===== config.mk =====
export PLATFORM = asap7
export DESIGN_NAME = mio_bus_ctrl_flat
export DESIGN_NICKNAME = d
export VERILOG_FILES = /design/src/rtl/mio_bus_ctrl_if.sv /design/src/rtl/mio_bus_ctrl.sv /design/src/flat_wrapper.sv
export SDC_FILE = /design/constraint.sdc
export NUM_CORES = 1
export LEC_CHECK = 0
export ABC_AREA = 0
export ABC_CLOCK_PERIOD_IN_PS = 476
export BUFFER_PORTS_ARGS = -buffer_cell BUFx2_ASAP7_75t_R
export CAP_MARGIN = 10
export CELL_PAD_IN_SITES_DETAIL_PLACEMENT = 0
export CELL_PAD_IN_SITES_GLOBAL_PLACEMENT = 1
export CORE_MARGIN = 1
export CORE_UTILIZATION = 41
export CORNER = TC
export DETAILED_ROUTE_END_ITERATION = 12
export GPL_TIMING_DRIVEN = 0
export PLACE_DENSITY_LB_ADDON = 0.1
export SYNTH_ARGS = -nofsm -noshare
export SYNTH_HDL_FRONTEND = slang
export SYNTH_SLANG_ARGS = --single-unit

===== constraint.sdc =====
# times in ps, capacitances in fF
create_clock -name clk -period 476 [get_ports clk]
set_clock_uncertainty 10 [all_clocks]
set_input_delay 119 -clock clk [delete_from_list [all_inputs] [get_ports clk]]
set_output_delay 119 -clock clk [all_outputs]
set_load 0.5 [all_outputs]

===== src/rtl/mio_bus_ctrl_if.sv =====
// CPU-side and RAM-side bus signals of the memory/IO controller.
// The slave modport is the controller's view; the master modport is the CPU/RAM model's view.
interface mio_bus_ctrl_if;
    logic        cpu_req;
    logic        cpu_we;
    logic [31:0] cpu_addr;
    logic [31:0] cpu_wdata;
    logic [31:0] cpu_rdata;
    logic        cpu_ready;
    logic        ram_en;
    logic        ram_we;
    logic [11:0] ram_addr;
    logic [31:0] ram_wdata;
    logic [31:0] ram_rdata;

    modport slave (
        input  cpu_req, cpu_we, cpu_addr, cpu_wdata, ram_rdata,
        output cpu_rdata, cpu_ready, ram_en, ram_we, ram_addr, ram_wdata
    );

    modport master (
        output cpu_req, cpu_we, cpu_addr, cpu_wdata, ram_rdata,
        input  cpu_rdata, cpu_ready, ram_en, ram_we, ram_addr, ram_wdata
    );
endinterface


===== src/rtl/mio_bus_ctrl.sv =====
// CPU memory/IO bus controller: decodes RAM, GPIO, switch and timer accesses.
// Optional free-running timer is enabled by defining MIO_TIMER_EN.
module mio_bus_ctrl #(
    parameter int RAM_WAIT = 1
) (
    input  logic               clk,
    input  logic               reset,
    mio_bus_ctrl_if.slave      bus,
    input  logic [15:0]        sw_in,
    output logic [15:0]        gpio_out,
    output logic               bus_err,
    output logic [2:0]         state
);

    // Handshake: a request is accepted on the first rising edge in IDLE with
    // cpu_req=1; completion is a single-cycle cpu_ready pulse, after which the
    // controller waits in REL for cpu_req=0 before accepting anything new.
    typedef enum logic [2:0] {
        S_IDLE = 3'd0,
        S_RAM  = 3'd1,
        S_WAIT = 3'd2,
        S_IO   = 3'd3,
        S_DONE = 3'd4,
        S_REL  = 3'd5
    } state_t;

    localparam logic [31:0] GPIO_ADDR  = 32'hE000_0000;
    localparam logic [31:0] SW_ADDR    = 32'hF000_0000;
    localparam logic [31:0] TIMER_ADDR = 32'hF000_0004;
    localparam logic [2:0]  WAIT_LOAD  = 3'(RAM_WAIT - 1);

    state_t      r_state;
    state_t      w_next;
    logic        r_we;
    logic [31:0] r_addr;
    logic [31:0] r_wdata;
    logic [2:0]  r_wait_cnt;
    logic [31:0] r_cpu_rdata;
    logic [15:0] r_gpio;
    logic        r_bus_err;
    logic [31:0] w_timer;

    logic        w_ram_en;
    logic        w_ram_we;
    logic        w_ready;

    // Decode of the incoming address, used only at the accepting edge.
    logic        w_in_aligned;
    logic        w_in_ram;
    logic        w_in_io;
    logic        w_in_ok;

    // Decode of the latched address, used during the IO cycle.
    logic        w_hit_gpio;
    logic        w_hit_sw;
    logic        w_hit_timer;
    logic [31:0] w_io_rdata;

`ifdef MIO_TIMER_EN
    logic [31:0] r_timer;

    always_ff @(posedge clk or negedge reset) begin
        if (!reset) begin
            r_timer <= '0;
        end else begin
            r_timer <= r_timer + 32'd1;
        end
    end

    assign w_timer = r_timer;
`else
    assign w_timer = '0;
`endif

    always_comb begin
        w_in_aligned = (bus.cpu_addr[1:0] == 2'b00);
        w_in_ram     = (bus.cpu_addr[31:14] == '0);
        w_in_io      = (bus.cpu_addr == GPIO_ADDR) ||
                       (bus.cpu_addr == SW_ADDR)   ||
                       (bus.cpu_addr == TIMER_ADDR);
        w_in_ok      = w_in_aligned && (w_in_ram || w_in_io);
    end

    always_comb begin
        w_hit_gpio  = (r_addr == GPIO_ADDR);
        w_hit_sw    = (r_addr == SW_ADDR);
        w_hit_timer = (r_addr == TIMER_ADDR);
        w_io_rdata  = '0;
        if (w_hit_gpio) begin
            w_io_rdata = {16'h0000, r_gpio};
        end else if (w_hit_sw) begin
            w_io_rdata = {16'h0000, sw_in};
        end else if (w_hit_timer) begin
            w_io_rdata = w_timer;
        end
    end

    always_comb begin
        w_next   = r_state;
        w_ram_en = 1'b0;
        w_ram_we = 1'b0;
        w_ready  = 1'b0;
        case (r_state)
            S_IDLE: begin
                if (bus.cpu_req) begin
                    if (!w_in_ok) begin
                        w_next = S_DONE;
                    end else if (w_in_ram) begin
                        w_next = S_RAM;
                    end else begin
                        w_next = S_IO;
                    end
                end
            end
            S_RAM: begin
                w_ram_en = 1'b1;
                w_ram_we = r_we;
                w_next   = S_WAIT;
            end
            S_WAIT: begin
                if (r_wait_cnt == 3'd0) begin
                    w_next = S_DONE;
                end
            end
            S_IO: begin
                w_next = S_DONE;
            end
            S_DONE: begin
                w_ready = 1'b1;
                w_next  = S_REL;
            end
            S_REL: begin
                if (!bus.cpu_req) begin
                    w_next = S_IDLE;
                end
            end
            default: begin
                w_next = S_IDLE;
            end
        endcase
    end

    always_ff @(posedge clk or negedge reset) begin
        if (!reset) begin
            r_state <= S_IDLE;
        end else begin
            r_state <= w_next;
        end
    end

    always_ff @(posedge clk or negedge reset) begin
        if (!reset) begin
            r_we        <= 1'b0;
            r_addr      <= '0;
            r_wdata     <= '0;
            r_wait_cnt  <= '0;
            r_cpu_rdata <= '0;
            r_gpio      <= '0;
            r_bus_err   <= 1'b0;
        end else begin
            case (r_state)
                S_IDLE: begin
                    if (bus.cpu_req) begin
                        r_we    <= bus.cpu_we;
                        r_addr  <= bus.cpu_addr;
                        r_wdata <= bus.cpu_wdata;
                        // Errors complete without an access; read data is forced to zero.
                        if (!w_in_ok) begin
                            r_bus_err   <= 1'b1;
                            r_cpu_rdata <= '0;
                        end
                    end
                end
                S_RAM: begin
                    r_wait_cnt <= WAIT_LOAD;
                end
                S_WAIT: begin
                    if (r_wait_cnt != 3'd0) begin
                        r_wait_cnt <= r_wait_cnt - 3'd1;
                    end else if (!r_we) begin
                        r_cpu_rdata <= bus.ram_rdata;
                    end
                end
                S_IO: begin
                    // Writes to the read-only switch and timer locations are dropped silently.
                    if (r_we) begin
                        if (w_hit_gpio) begin
                            r_gpio <= r_wdata[15:0];
                        end
                    end else begin
                        r_cpu_rdata <= w_io_rdata;
                    end
                end
                default: begin
                end
            endcase
        end
    end

    assign bus.cpu_rdata = r_cpu_rdata;
    assign bus.cpu_ready = w_ready;
    assign bus.ram_en    = w_ram_en;
    assign bus.ram_we    = w_ram_we;
    assign bus.ram_addr  = r_addr[13:2];
    assign bus.ram_wdata = r_wdata;
    assign gpio_out      = r_gpio;
    assign bus_err       = r_bus_err;
    assign state         = r_state;

endmodule


===== src/flat_wrapper.sv =====
// flat-port wrapper written by rule: the top's interface ports become plain ports
module mio_bus_ctrl_flat 
#(
    parameter int RAM_WAIT = 1
)
  (clk, reset, sw_in, gpio_out, bus_err, state, bus_cpu_req, bus_cpu_we, bus_cpu_addr, bus_cpu_wdata, bus_ram_rdata, bus_cpu_rdata, bus_cpu_ready, bus_ram_en, bus_ram_we, bus_ram_addr, bus_ram_wdata);
  mio_bus_ctrl_if bus_i ();
  input  logic clk;
  input  logic reset;
  input  logic [15:0] sw_in;
  output logic [15:0] gpio_out;
  output logic bus_err;
  output logic [2:0] state;
  input wire logic [$bits(bus_i.cpu_req)-1:0] bus_cpu_req;
  input wire logic [$bits(bus_i.cpu_we)-1:0] bus_cpu_we;
  input wire logic [$bits(bus_i.cpu_addr)-1:0] bus_cpu_addr;
  input wire logic [$bits(bus_i.cpu_wdata)-1:0] bus_cpu_wdata;
  input wire logic [$bits(bus_i.ram_rdata)-1:0] bus_ram_rdata;
  output wire logic [$bits(bus_i.cpu_rdata)-1:0] bus_cpu_rdata;
  output wire logic [$bits(bus_i.cpu_ready)-1:0] bus_cpu_ready;
  output wire logic [$bits(bus_i.ram_en)-1:0] bus_ram_en;
  output wire logic [$bits(bus_i.ram_we)-1:0] bus_ram_we;
  output wire logic [$bits(bus_i.ram_addr)-1:0] bus_ram_addr;
  output wire logic [$bits(bus_i.ram_wdata)-1:0] bus_ram_wdata;
  assign bus_i.cpu_req = bus_cpu_req;
  assign bus_i.cpu_we = bus_cpu_we;
  assign bus_i.cpu_addr = bus_cpu_addr;
  assign bus_i.cpu_wdata = bus_cpu_wdata;
  assign bus_i.ram_rdata = bus_ram_rdata;
  assign bus_cpu_rdata = bus_i.cpu_rdata;
  assign bus_cpu_ready = bus_i.cpu_ready;
  assign bus_ram_en = bus_i.ram_en;
  assign bus_ram_we = bus_i.ram_we;
  assign bus_ram_addr = bus_i.ram_addr;
  assign bus_ram_wdata = bus_i.ram_wdata;
  mio_bus_ctrl #(.RAM_WAIT(RAM_WAIT)) u_core (.clk(clk), .reset(reset), .bus(bus_i), .sw_in(sw_in), .gpio_out(gpio_out), .bus_err(bus_err), .state(state));
endmodule

**Yosys cells after proc, flatten, opt, wreduce, memory -nomap -nowiden**

Index checks and enable logic that the tools add are counted.

- Register bits after elaboration: 120
- Input port bits: 116
- Output and inout port bits: 99
- Logic and storage cells: 64

- Add/sub/neg operators: 1
- Equal/unequal tests: 18
- Mux-type cells: 19
- Bitwise logic cells: 1
- Reduce and logical (&&, ||, !) cells: 17

Operators with widths:

| operator | number |
|---|---|
| 32-bit two-way mux | 6 |
| 32-bit equality test, second input constant | 5 |
| 32-bit one-hot mux with 3 select lines | 1 |
| 18-bit logical NOT | 1 |
| 3-bit one-hot mux with 6 select lines | 1 |
| 16-bit two-way mux | 1 |
| 3-bit two-way mux | 5 |
| 2-bit inequality test, second input constant | 6 |
| 3-bit AND reduction | 3 |
| 3-bit by 2-bit equality test with 1-bit output, second input constant | 2 |
| 3-bit equality test, second input constant | 2 |
| 3-bit logical NOT | 2 |
| 3-bit one-hot mux with 2 select lines | 1 |
| 6-bit AND reduction | 1 |
| 3-bit nonzero test | 2 |
| 2-bit by 1-bit inequality test with 1-bit output, second input constant | 2 |
| 2-bit AND reduction | 2 |
| 3-bit by 1-bit equality test with 1-bit output, second input constant | 1 |
| 1-bit logical OR | 3 |
| 1-bit two-way mux | 3 |
| 3-bit by 1-bit subtractor with 3-bit output, second input constant | 1 |
| 2-bit logical NOT | 1 |
| 2-bit two-way mux | 1 |
| 2-bit nonzero test | 1 |
| 2 further kinds | 2 |

**Logic depth before layout (Yosys ltp)**

Gate-level depths: netlist of the first run.

- Word-level depth: 8
- Gate-level depth with buffers: 9

**Worst setup path before layout of the first run**

Ideal clock, no wire load.

- Path kind: input to register
- Start point: input port bus_cpu_addr[9]
- End point: register u_core.r_cpu_rdata[21] (netlist: u_core.bus.cpu_rdata[21])
- Setup time: 23.5 ps
- Arrival time: 352.1 ps
- Data required time: 442.5 ps
- Path slack: 90.4 ps
- Stages: 9
- Path through: OR4x1 > OR5x1 > OR4x1 > NAND2x1 > AO21x2 > BUFx12f > BUFx12f > AOI21x1 > AOI21x1

- Word-level cells in the longest chain between the ends: 7
- Elaborated cells between the ends (all ways): 9

Ends and longest elaborated chain:

| element | RTL line | RTL |
|---|---|---|
| from (decl) | flat_wrapper.sv:16 | `input wire logic [$bits(bus_i.cpu_addr)-1:0] bus_cpu_addr;` |
| 32-bit equality test, on equally long branches | mio_bus_ctrl.sv:78, mio_bus_ctrl.sv:79 |  |
| 1-bit logical OR | mio_bus_ctrl.sv:78 | `w_in_io = (bus.cpu_addr == GPIO_ADDR) \|\|` |
| 1-bit logical OR (*) | mio_bus_ctrl.sv:79 | `(bus.cpu_addr == SW_ADDR) \|\|` |
| 1-bit logical OR (*) | mio_bus_ctrl.sv:81 | `w_in_ok = w_in_aligned && (w_in_ram \|\| w_in_io);` |
| 1-bit logical AND (*) | mio_bus_ctrl.sv:81 |  |
| 2-bit inequality test (no line) (*) | n/a |  |
| 6-bit AND reduction (no line) (*) | n/a |  |
| to (signal assigned) | mio_bus_ctrl.sv:181 | `r_cpu_rdata <= bus.ram_rdata;` |
| to (signal assigned) | mio_bus_ctrl.sv:191 | `r_cpu_rdata <= w_io_rdata;` |
| to (decl) | mio_bus_ctrl.sv:38 | `logic [31:0] r_cpu_rdata;` |

Mark *: on every way between the ends. The rest lies on a longest branch, timed or not.
A chain may end at the register's enable or synchronous reset.

**Worst setup path after layout of the first run**

- Start point: register u_core.r_state[0] (netlist: u_core.state[0])
- End point: output port bus_ram_we

- Word-level cells in the longest chain between the ends: 2

Ends and longest elaborated chain:

| element | RTL line | RTL |
|---|---|---|
| from (decl) | mio_bus_ctrl.sv:32 | `state_t r_state;` |
| from (signal assigned) | mio_bus_ctrl.sv:147 | `r_state <= w_next;` |
| 3-bit by 1-bit equality test with 1-bit output | mio_bus_ctrl.sv:103 | `case (r_state)` |
| 1-bit two-way mux | mio_bus_ctrl.sv:103 |  |
| to (decl) | flat_wrapper.sv:22 | `output wire logic [$bits(bus_i.ram_we)-1:0] bus_ram_we;` |

Every way passes these cells.

==> flow_summary.ini, run 1 <==
[power_and_ir_drop]
leakage_nw = 83.7
power.density_nw_per_um2 = 13400
finalPower_mw = 1.58
ir_drop_v = 0.00326

[yosys]
syn-cell-area_sq_um = 87.6
synth_ff_type = DFFASRHQNx1
syn_inst = 620
yosysUniqueCellTypes = 29
synthTopCellsByArea = DFFASRHQNx1, AO21x1, NOR2x1, INVx1, AOI21x1
netlist.top_cell.by_area = DFFASRHQNx1
synth_fa_ha_area_share_pct = 0
synth_comb_area_leader = compound AO/OA/AOI/OAI gates
synth_common_cells = DFFASRHQNx1, INVx1, AO21x1
synth-seq-cells = 120
yosysWarnings = 1
syn_avg_cell_area_sq_um = 0.141
yosysSeqAreaShare_pct = 51.9
synthArstFlopShare_pct = 100
synth-xor-area-share_pct = 0
synth_top_area_share_pct = 51.9
synth.most_common_cell = DFFASRHQNx1
synth_compound_area_share_pct = 20.0
yosys.area_share.simple_pct = 17.5

[floorplan]
die_width_um = 16.6
io_pins = 215
dieArea_sq_um = 276
core-area_sq_um = 209
die_h_um = 16.6
rows = 53
initial_core_util_pct = 42.0

[clock_tree]
ctsHoldBuffers = 0
ctsHtreeMaxLevel = 4
cts_tree = done
cts_buffers = 17
clock_latency_ps = 83
clock-sinks = 120
clkTransAtPathRegs_ps = 17
post-cts-setup-buffers = 0
max-clock-path-buffers = 2
cts-resized-gates = 0
clockRootBuffer = BUFx4

[grt]
grt_pass1_wl_um = 3280
overflow = 0
grt_usage_pct = 9.26
grt_max_degree = 52
grt_pass1_vias = 6373

[sta]
slew_headroom_pct = 69.8
fin_setup_tns_ps = 0
period_minus_slack_ps = 397
slew_violations = 0
hold_violations = 0
tightestPinTransition_ps = 96.7
setup_violations = 0
rsz0062_at_grt = false
period_share_pct = 83.5
fmax_ghz = 2.52

[min_path]
worstHoldPathType = primary input to async pin

[finish]
fillCellCount = 1256
area_growth_pct = 34.1
antenna_cells = 0
nNetsFinal = 1090
drive_above_1_share_pct = 35.9
design_area_sq_um = 117

[job]
cap_violations = 0

[routing]
avgRoutedWirePerCell_um = 1.90
viasPerCell = 6.10
wirelength_um = 2070
ant_nets = 0
dr.pass1.iters = 4
drt_iter0_markers = 123
num_vias = 6667
drcViolationCount = 0

[outcome]
status = finished, final reports clean

[placed_design]
dp_hpwl_um = 1660
gp_congestion = 0.559
io_buffers = 214
place_area_sq_um = 112

[setup_path]
critPathCaptureType = output pin
cp.arrival_ps = 268
critPathKind = register to output pin
critPathRequiredTime_ps = 347
start_kind = register
cp_max_fo = 10
[through the flow]
step | instances | hold slack [ps] | setup slack, ps | util, %
3_3_place_gp | 1059 | 47.3 | 51.5 | 53.4
2_1_floorplan | 739 | 46.0 | 90.4 | -
5_1_grt | 1093 | 24.6 | 62.9 | 56.3
6_report | 1093 | 29.1 | 78.6 | 56.3
4_1_cts | 1093 | 28.6 | 74.2 | 56.3
3_5_place_dp | 1061 | 47.9 | 51.6 | 53.9
[routing by layer]
metal	part of all wire (%)	up-vias	wire length (um)	track usage [%]
M3	44	440	913	16.5
M4	11	130	234	4.47
M6	0	0	0	0
M2	39	3503	799	21.0
M1	-	2594	-	-
M7	0	-	0	0
M5	6.1	0	126	4.08
[cells by family after synthesis]
logic type	after synthesis
and+or+nand+nor	166
buffers and inverters	158
AOI/OAI and AO/OA	175
other	1
DFF	120
[critical path, stage by stage (launching register included)]
cell	delay (ps)
DFFASRHQNx1	55
BUFx3	30
BUFx2	38
OR3x1	36
INVx1	9
BUFx2	17
[registers in the layout, indices dropped and copies added (netlist names)]
register and flops:
u_core.bus.cpu_rdata 32, u_core.r_we 1, u_core.r_wait_cnt 3, u_core.r_addr 32, u_core.bus_err 1, u_core.state 3, u_core.bus.ram_wdata 32, u_core.gpio_out 16
[layout by cell type (no fill, tap or decap)]
master         n
AND4x1        13
BUFx24         2
BUFx3          4
OAI21x1        1
OR4x1          8
BUFx4          2
AO21x1        85
DFFASRHQNx1  120
NOR2x1        68
NAND2x1       35
AO32x1        18
BUFx6f         1
OR3x1          3
INVx1        110
AND5x2         1
BUFx2        249
AO21x2         1
INVx4          5
AND4x2         1
OR5x1          3
AOI22x1        1
BUFx10        19
AND2x2        21
AOI21x1       35
AND3x1         7
BUFx4f         2
BUFx12f        4
INVx6          2
TIEHIx1      120
OAI22x1        1
INVx3          3
AND5x1         5
INVx2          1
OR2x2          1
OA21x2        33
INVx5          2
[layout make-up]
| cell class | count | area (sq um) | share of cell area, % |
|---|---|---|---|
| flip-flops and latches | 120 | 45.5 | 38.7 |
| multi-input cells | 341 | 32.8 | 27.9 |
| clock buffers | 20 | 3.98 | 3.39 |
| plain buffers | 47 | 4.40 | 3.75 |
| repair buffers | 216 | 16.5 | 14.0 |
| well taps | 106 | 3.09 | 2.63 |
| tie cells | 120 | 5.25 | 4.47 |
| clock inverters | 12 | 1.09 | 0.931 |
| inverters | 111 | 4.87 | 4.15 |
[final timing paths]
| kind | slack [ps] | startpoint | cells after the start | end |
|---|---|---|---|---|
| max | 79 | u_core.state[0] | 5 | bus_ram_we |
| min | 29 | reset | 1 | u_core.bus.ram_wdata[17] |
| max reg2reg | 123 | u_core.r_addr[16] | 7 | u_core.bus.cpu_rdata[13] |
| min reg2reg | 47 | u_core.bus.cpu_rdata[26] | 1 | u_core.bus.cpu_rdata[26] |
| max in group asynchronous | 306 | reset | 3 | u_core.bus.cpu_rdata[0] |
| min in group clk | 45 | bus_cpu_wdata[18] | 2 | u_core.bus.ram_wdata[18] |
[report_power, final]
part / switching [mW] / internal [mW]
clock network: 0.136 / 0.185
registers: 0.115 / 0.464
logic: 0.306 / 0.370
total: 0.558 / 1.02
Power figures use the tool's default switching activity.
==> run 2: changes to the inputs <==
--- a/config.mk
+++ b/config.mk
@@ -6,13 +6,13 @@
 export NUM_CORES = 1
 export LEC_CHECK = 0
 export ABC_AREA = 0
-export ABC_CLOCK_PERIOD_IN_PS = 476
+export ABC_CLOCK_PERIOD_IN_PS = 325
 export BUFFER_PORTS_ARGS = -buffer_cell BUFx2_ASAP7_75t_R
 export CAP_MARGIN = 10
 export CELL_PAD_IN_SITES_DETAIL_PLACEMENT = 0
 export CELL_PAD_IN_SITES_GLOBAL_PLACEMENT = 1
 export CORE_MARGIN = 1
-export CORE_UTILIZATION = 41
+export CORE_UTILIZATION = 37
 export CORNER = TC
 export DETAILED_ROUTE_END_ITERATION = 12
 export GPL_TIMING_DRIVEN = 0
==> constraint.sdc (replaced) <==
# times in ps, capacitances in fF
create_clock -name clk -period 325 [get_ports clk]
set_clock_uncertainty 10 [all_clocks]
set_input_delay 81.25 -clock clk [delete_from_list [all_inputs] [get_ports clk]]
set_output_delay 81.25 -clock clk [all_outputs]
set_load 0.5 [all_outputs]
==> run 2 against run 1 <==
  * The run now ends with negative setup slack unresolved
  * Via count is 2.5% higher
  * Global-route usage is 0.39 points lower
  * Setup slack worse by 85 ps
  * Wire length increased by 5.7%
  * Utilization is 4.5 points lower
  * Combinational power grew 57%
  * Non-clock buffer count grew 18
  * Critical path depth shrank 1
  * First-iteration DRC count down 31%
  * Clock power up 49%
  * Highest routed layer unchanged
==> flow_summary.ini, run 2 (synthesis results as in run 1) <==
[sta]
period_share_pct = 102
worst_slack_ps = -6.65
rsz0062_at_grt = true
fmax_ghz = 3.02
fin_setup_tns_ps = -48.3
setup_violations = 12
tightestPinTransition_ps = 119
hold_violations = 0
slew_violations = 0
period_minus_slack_ps = 332
slew_headroom_pct = 62.8

[finish]
register_area_sq_um = 45.5
fin_util_pct = 51.8
nNetsFinal = 1108
multiInputGateArea_sq_um = 33.0
layout_common_cells = BUFx2, DFFASRHQNx1, TIEHIx1
antenna_cells = 0
fillCellCount = 1473
area_growth_pct = 37.1
drive_above_1_share_pct = 37.4
layout_commonest_cell = BUFx2

[grt]
overflow = 0
grt_max_degree = 47
grt_pass1_wl_um = 3370
grt_pass1_vias = 6500
grt_usage_pct = 8.87

[routing]
num_vias = 6833
wl_m4_um = 192
drt_iter0_markers = 85
wl_m2_um = 852
dr.pass1.iters = 2
wl_m3_um = 1010
routed.top_layer = M5
drcViolationCount = 0
ant_nets = 0
wirelength_um = 2190
avgRoutedWirePerCell_um = 1.96
viasPerCell = 6.12

[clock_tree]
max-clock-path-buffers = 2
ctsHtreeMaxLevel = 4
clock_latency_ps = 83
cts_tree = done
clockRootBuffer = BUFx4
clkTransAtPathRegs_ps = 15
clock-sinks = 120
cts_buffers = 17

[power_and_ir_drop]
ir_drop_v = 0.00580
power.density_nw_per_um2 = 19800
power_frac_comb_pct = 44.4
pwr-share-seq_pct = 35.4
p_sw_share_pct = 34.7
power.switching_uw = 825
p_int_mw = 1.56
power.share.clock_pct = 20.2
leakage_nw = 88.2

[setup_path]
critPathCaptureType = output pin
start_kind = register
critPathKind = register to output pin
reg2reg_slack_ps = -4
cp_max_fo = 4
critPathRequiredTime_ps = 234
cp.arrival_ps = 240

[floorplan]
core-area_sq_um = 232
initial_core_util_pct = 37.8
dieArea_sq_um = 302
rows = 56
io_pins = 215
die_width_um = 17.4
die_h_um = 17.4

[placed_design]
dp_hpwl_um = 1730
gp_congestion = 0.564
io_buffers = 214

[min_path]
worstHoldPathType = primary input to register

[outcome]
status = finished, violations left
violations = negative setup slack

[job]
cap_violations = 0
-- run 2: area by class of cell --
cell class / count / share of cell area (%)
Sequential cell: 120 / 37.9
Multi-Input combinational cell: 341 / 27.4
Timing Repair Buffer: 234 / 15.0
Tie cell: 120 / 4.37
Buffer: 47 / 4.20
Inverter: 111 / 4.08
Clock buffer: 23 / 3.69
Tap cell: 112 / 2.72
Clock inverter: 9 / 0.607
-- run 2: path summary, 6_finish.rpt --
path | from | endpoint | cells after the start
setup reg to reg | u_core.r_addr[17] | u_core.bus.cpu_rdata[9] | 7
max in group asynchronous | reset | u_core.bus.cpu_rdata[0] | 3
hold / removal | bus_cpu_wdata[30] | u_core.bus.ram_wdata[30] | 2
hold reg to reg | u_core.bus.cpu_rdata[28] | u_core.bus.cpu_rdata[28] | 1
setup / recovery | u_core.state[1] | bus_ram_we | 4
min in group asynchronous | reset | u_core.bus.ram_wdata[17] | 2
-- run 2: critical path: stages, from the launching register on --
cell and delay, ps:
DFFASRHQNx1 78, NAND2x2 20, OR3x1 33, INVx1 10, BUFx3 16
-- run 2: per-layer routing --
metal	global-route usage (%)	vias up
M1	-	2630
M2	20.1	3670
M3	16.6	395
M4	3.26	138
M5	3.85	0
M6	0	0
M7	0	-
-- run 2: per-stage QoR --
step           hold slack (ps)  instance area (sq um)  std cells  setup slack [ps]  power (mW)
6_report                  7.85                    120       1117             -6.65        2.38
5_1_grt                   1.88                    120       1117             -18.2        2.48
4_1_cts                   4.41                    119       1110             -9.75        2.39
3_5_place_dp              47.9                    113       1067             -59.6        1.86
3_3_place_gp              47.3                    112       1065             -57.7        1.86
2_1_floorplan             46.0                   92.8        739             -17.6        1.56
-- run 2: repair_timing --
action	CTS	global route
endpoints found under the hold margin	2	0
gates resized for setup	20	7
setup buffers	10	6
pin swaps	3	8
endpoints found under the setup margin	29	54
gates cloned	0	1
hold buffers	1	0
-- run 2: power by group through the flow --
| stage | Clock, mW | Sequential, mW | Combinational (mW) |
|---|---|---|---|
| global placement | 0 | 0.859 | 0.999 |
| CTS | 0.486 | 0.846 | 1.06 |
| finish | 0.480 | 0.843 | 1.06 |
| global route | 0.501 | 0.858 | 1.12 |
| floorplan | 0 | 0.834 | 0.726 |
| detailed placement | 0 | 0.859 | 1.01 |
==> run 3: changes to the inputs <==
--- a/config.mk
+++ b/config.mk
@@ -6,13 +6,14 @@
 export NUM_CORES = 1
 export LEC_CHECK = 0
 export ABC_AREA = 0
-export ABC_CLOCK_PERIOD_IN_PS = 325
+export ABC_CLOCK_PERIOD_IN_PS = 313
 export BUFFER_PORTS_ARGS = -buffer_cell BUFx2_ASAP7_75t_R
 export CAP_MARGIN = 10
 export CELL_PAD_IN_SITES_DETAIL_PLACEMENT = 0
 export CELL_PAD_IN_SITES_GLOBAL_PLACEMENT = 1
+export CORE_ASPECT_RATIO = 0.8
 export CORE_MARGIN = 1
-export CORE_UTILIZATION = 37
+export CORE_UTILIZATION = 41
 export CORNER = TC
 export DETAILED_ROUTE_END_ITERATION = 12
 export GPL_TIMING_DRIVEN = 0
==> constraint.sdc (replaced) <==
# times in ps, capacitances in fF
create_clock -name clk -period 313 [get_ports clk]
set_clock_uncertainty 10 [all_clocks]
set_input_delay 78.25 -clock clk [delete_from_list [all_inputs] [get_ports clk]]
set_output_delay 78.25 -clock clk [all_outputs]
set_load 0.5 [all_outputs]
==> run 3 against run 2 <==
  * Largest cell class unchanged
  * Non-clock buffer count grew 22
  * Sequential power grew 3.9%
  * First-iteration DRC count grew 92%
  * Hold slack lost 2.7 ps
  * The run still ends with negative setup slack unresolved
  * Design area grew 1.1%
  * Clock-buffer cell count shrank 3
  * Wire length grew 2.0%
  * Setup slack lost 15 ps
  * Critical path type is now register to register
  * Combinational power grew 6%
==> flow_summary.ini, run 3 (synthesis results as in run 1) <==
[outcome]
status = finished, violations left
violations = negative setup slack

[floorplan]
io_pins = 215
core-area_sq_um = 211
initial_core_util_pct = 41.4
dieArea_sq_um = 276
die_h_um = 15.1
rows = 48
die_width_um = 18.3

[sta]
period_minus_slack_ps = 335
period_share_pct = 107
tightestPinTransition_ps = 135
slew_violations = 0
worst_slack_ps = -22.0
fin_setup_tns_ps = -397
setup_violations = 35
rsz0062_at_grt = true
fmax_ghz = 2.99
slew_headroom_pct = 57.7
hold_violations = 0

[setup_path]
critPathMaxStageDelay_ps = 62
cp_slowest_cell = DFFASRHQNx1
cp_max_fo = 5
cp-endpoint = u_core.bus.cpu_rdata[14]
cp.arrival_ps = 388
critPathRequiredTime_ps = 366
r2r-start = u_core.r_addr[16]
regToRegEndpoint = u_core.bus.cpu_rdata[14]
path_cells = AND4x1 > AND5x1 > AND5x1 > AND4x2 > BUFx6f > AO32x1 > OA21x2
crit_start = u_core.r_addr[16]
critPathCaptureType = register
start_kind = register
critPathKind = register to register
reg2reg_slack_ps = -22
reg2reg_depth = 7
crit_top_cell = AND5x1

[clock_tree]
max-clock-path-buffers = 2
clockRootBuffer = BUFx4
cts_tree = done
clkTransAtPathRegs_ps = 17
ctsHtreeMaxLevel = 4
clock_latency_ps = 85
cts_buffers = 17
clock-sinks = 120

[placed_design]
place_inst = 1051
place_area_sq_um = 112
io_buffers = 214
dp_hpwl_um = 1700
gp_congestion = 0.577

[finish]
fillCellCount = 1271
register_area_sq_um = 45.5
drive_above_1_share_pct = 38.9
multiInputGateArea_sq_um = 33.0
area_growth_pct = 38.6
nNetsFinal = 1130
layout_common_cells = BUFx2, DFFASRHQNx1, TIEHIx1
design_area_sq_um = 121
fin_util_pct = 57.5
final_cells = 1123
antenna_cells = 0
layout_commonest_cell = BUFx2

[routing]
wirelength_um = 2240
avgRoutedWirePerCell_um = 1.99
drcViolationCount = 0
dr.pass1.iters = 4
num_vias = 7103
drt_iter0_markers = 163
ant_nets = 0
viasPerCell = 6.33

[power_and_ir_drop]
power.density_nw_per_um2 = 20400
leakage_nw = 90.9
ir_drop_v = 0.00936

[grt]
grt_usage_pct = 9.92
overflow = 0
grt_pass1_vias = 6662
grt_pass1_wl_um = 3450
grt_max_degree = 58

[min_path]
worstHoldPathType = primary input to register

[job]
cap_violations = 0
## run 3: changes by cell type in the layout (fill, tap and decap cells not counted), moves of 2 or more
| cell | change |
|---|---|
| BUFx10 | -2 |
| BUFx2 | +14 |
| BUFx3 | +4 |
| BUFx6f | +4 |
| INVx3 | -3 |
| INVx4 | +2 |
| INVx5 | +2 |
| INVx6 | +2 |
## run 3: through the flow
stage	total power [mW]	hold slack, ps	setup WS, ps
2_1_floorplan	1.62	46.0	-26.6
3_5_place_dp	1.94	47.8	-73.6
6_report	2.48	5.14	-22.0
5_1_grt	2.58	0.0194	-27.6
3_3_place_gp	1.93	47.2	-71.5
4_1_cts	2.47	0.968	-19.4
## run 3: critical path: cells and delay by family, from the launching register on
kind                   cells  cell delay [ps]
buffers and inverters      1               25
AO/OA/AOI/OAI              2               50
flip-flops                 1               62
AND/OR/NAND/NOR            4              164
## run 3: cell type report
class	instances	share of cell area [%]
Multi-Input combinational cell	341	27.1
Inverter	111	4.05
Sequential cell	120	37.5
Timing Repair Buffer	256	16.5
Tap cell	96	2.30
Buffer	47	4.11
Tie cell	120	4.32
Clock inverter	12	0.924
Clock buffer	20	3.17
## run 3: worst min-delay path by stage
stage                                         from                        to  slack, ps  depth (start not counted)
after floorplan           u_core.bus.cpu_rdata[23]  u_core.bus.cpu_rdata[23]         46                          1
after global placement    u_core.bus.cpu_rdata[27]  u_core.bus.cpu_rdata[27]         47                          1
after detailed placement  u_core.bus.cpu_rdata[27]  u_core.bus.cpu_rdata[27]         48                          1
after CTS                        bus_cpu_wdata[17]  u_core.bus.ram_wdata[17]          1                          2
after global routing             bus_cpu_wdata[11]  u_core.bus.ram_wdata[11]       0.02                          2
final                             bus_cpu_addr[13]         u_core.r_addr[13]          5                          2
## run 3: timing repair
item,in CTS,in global routing
setup buffers,15,4
endpoints found under the hold margin,9,14
pin swaps,15,11
cloned,4,0
hold buffers,3,14
setup endpoints to repair,66,85
resized for setup,32,7
## run 3: report_power, final
group / leakage, nW / internal, mW / total (mW) / switching [mW]
clock: 7.07 / 0.273 / 0.483 / 0.211
sequential: 20.2 / 0.706 / 0.876 / 0.169
combinational: 63.7 / 0.615 / 1.12 / 0.502
total: 90.9 / 1.59 / 2.48 / 0.882
## run 3: layer usage
metal  GRT usage, %  wire (um)  vias up
M6                0          0        0
M5             3.97        134        0
M3             17.4        968      497
M7                0          0        -
M1                -          -     2674
M2             24.3        906     3791
M4             3.57        227      141
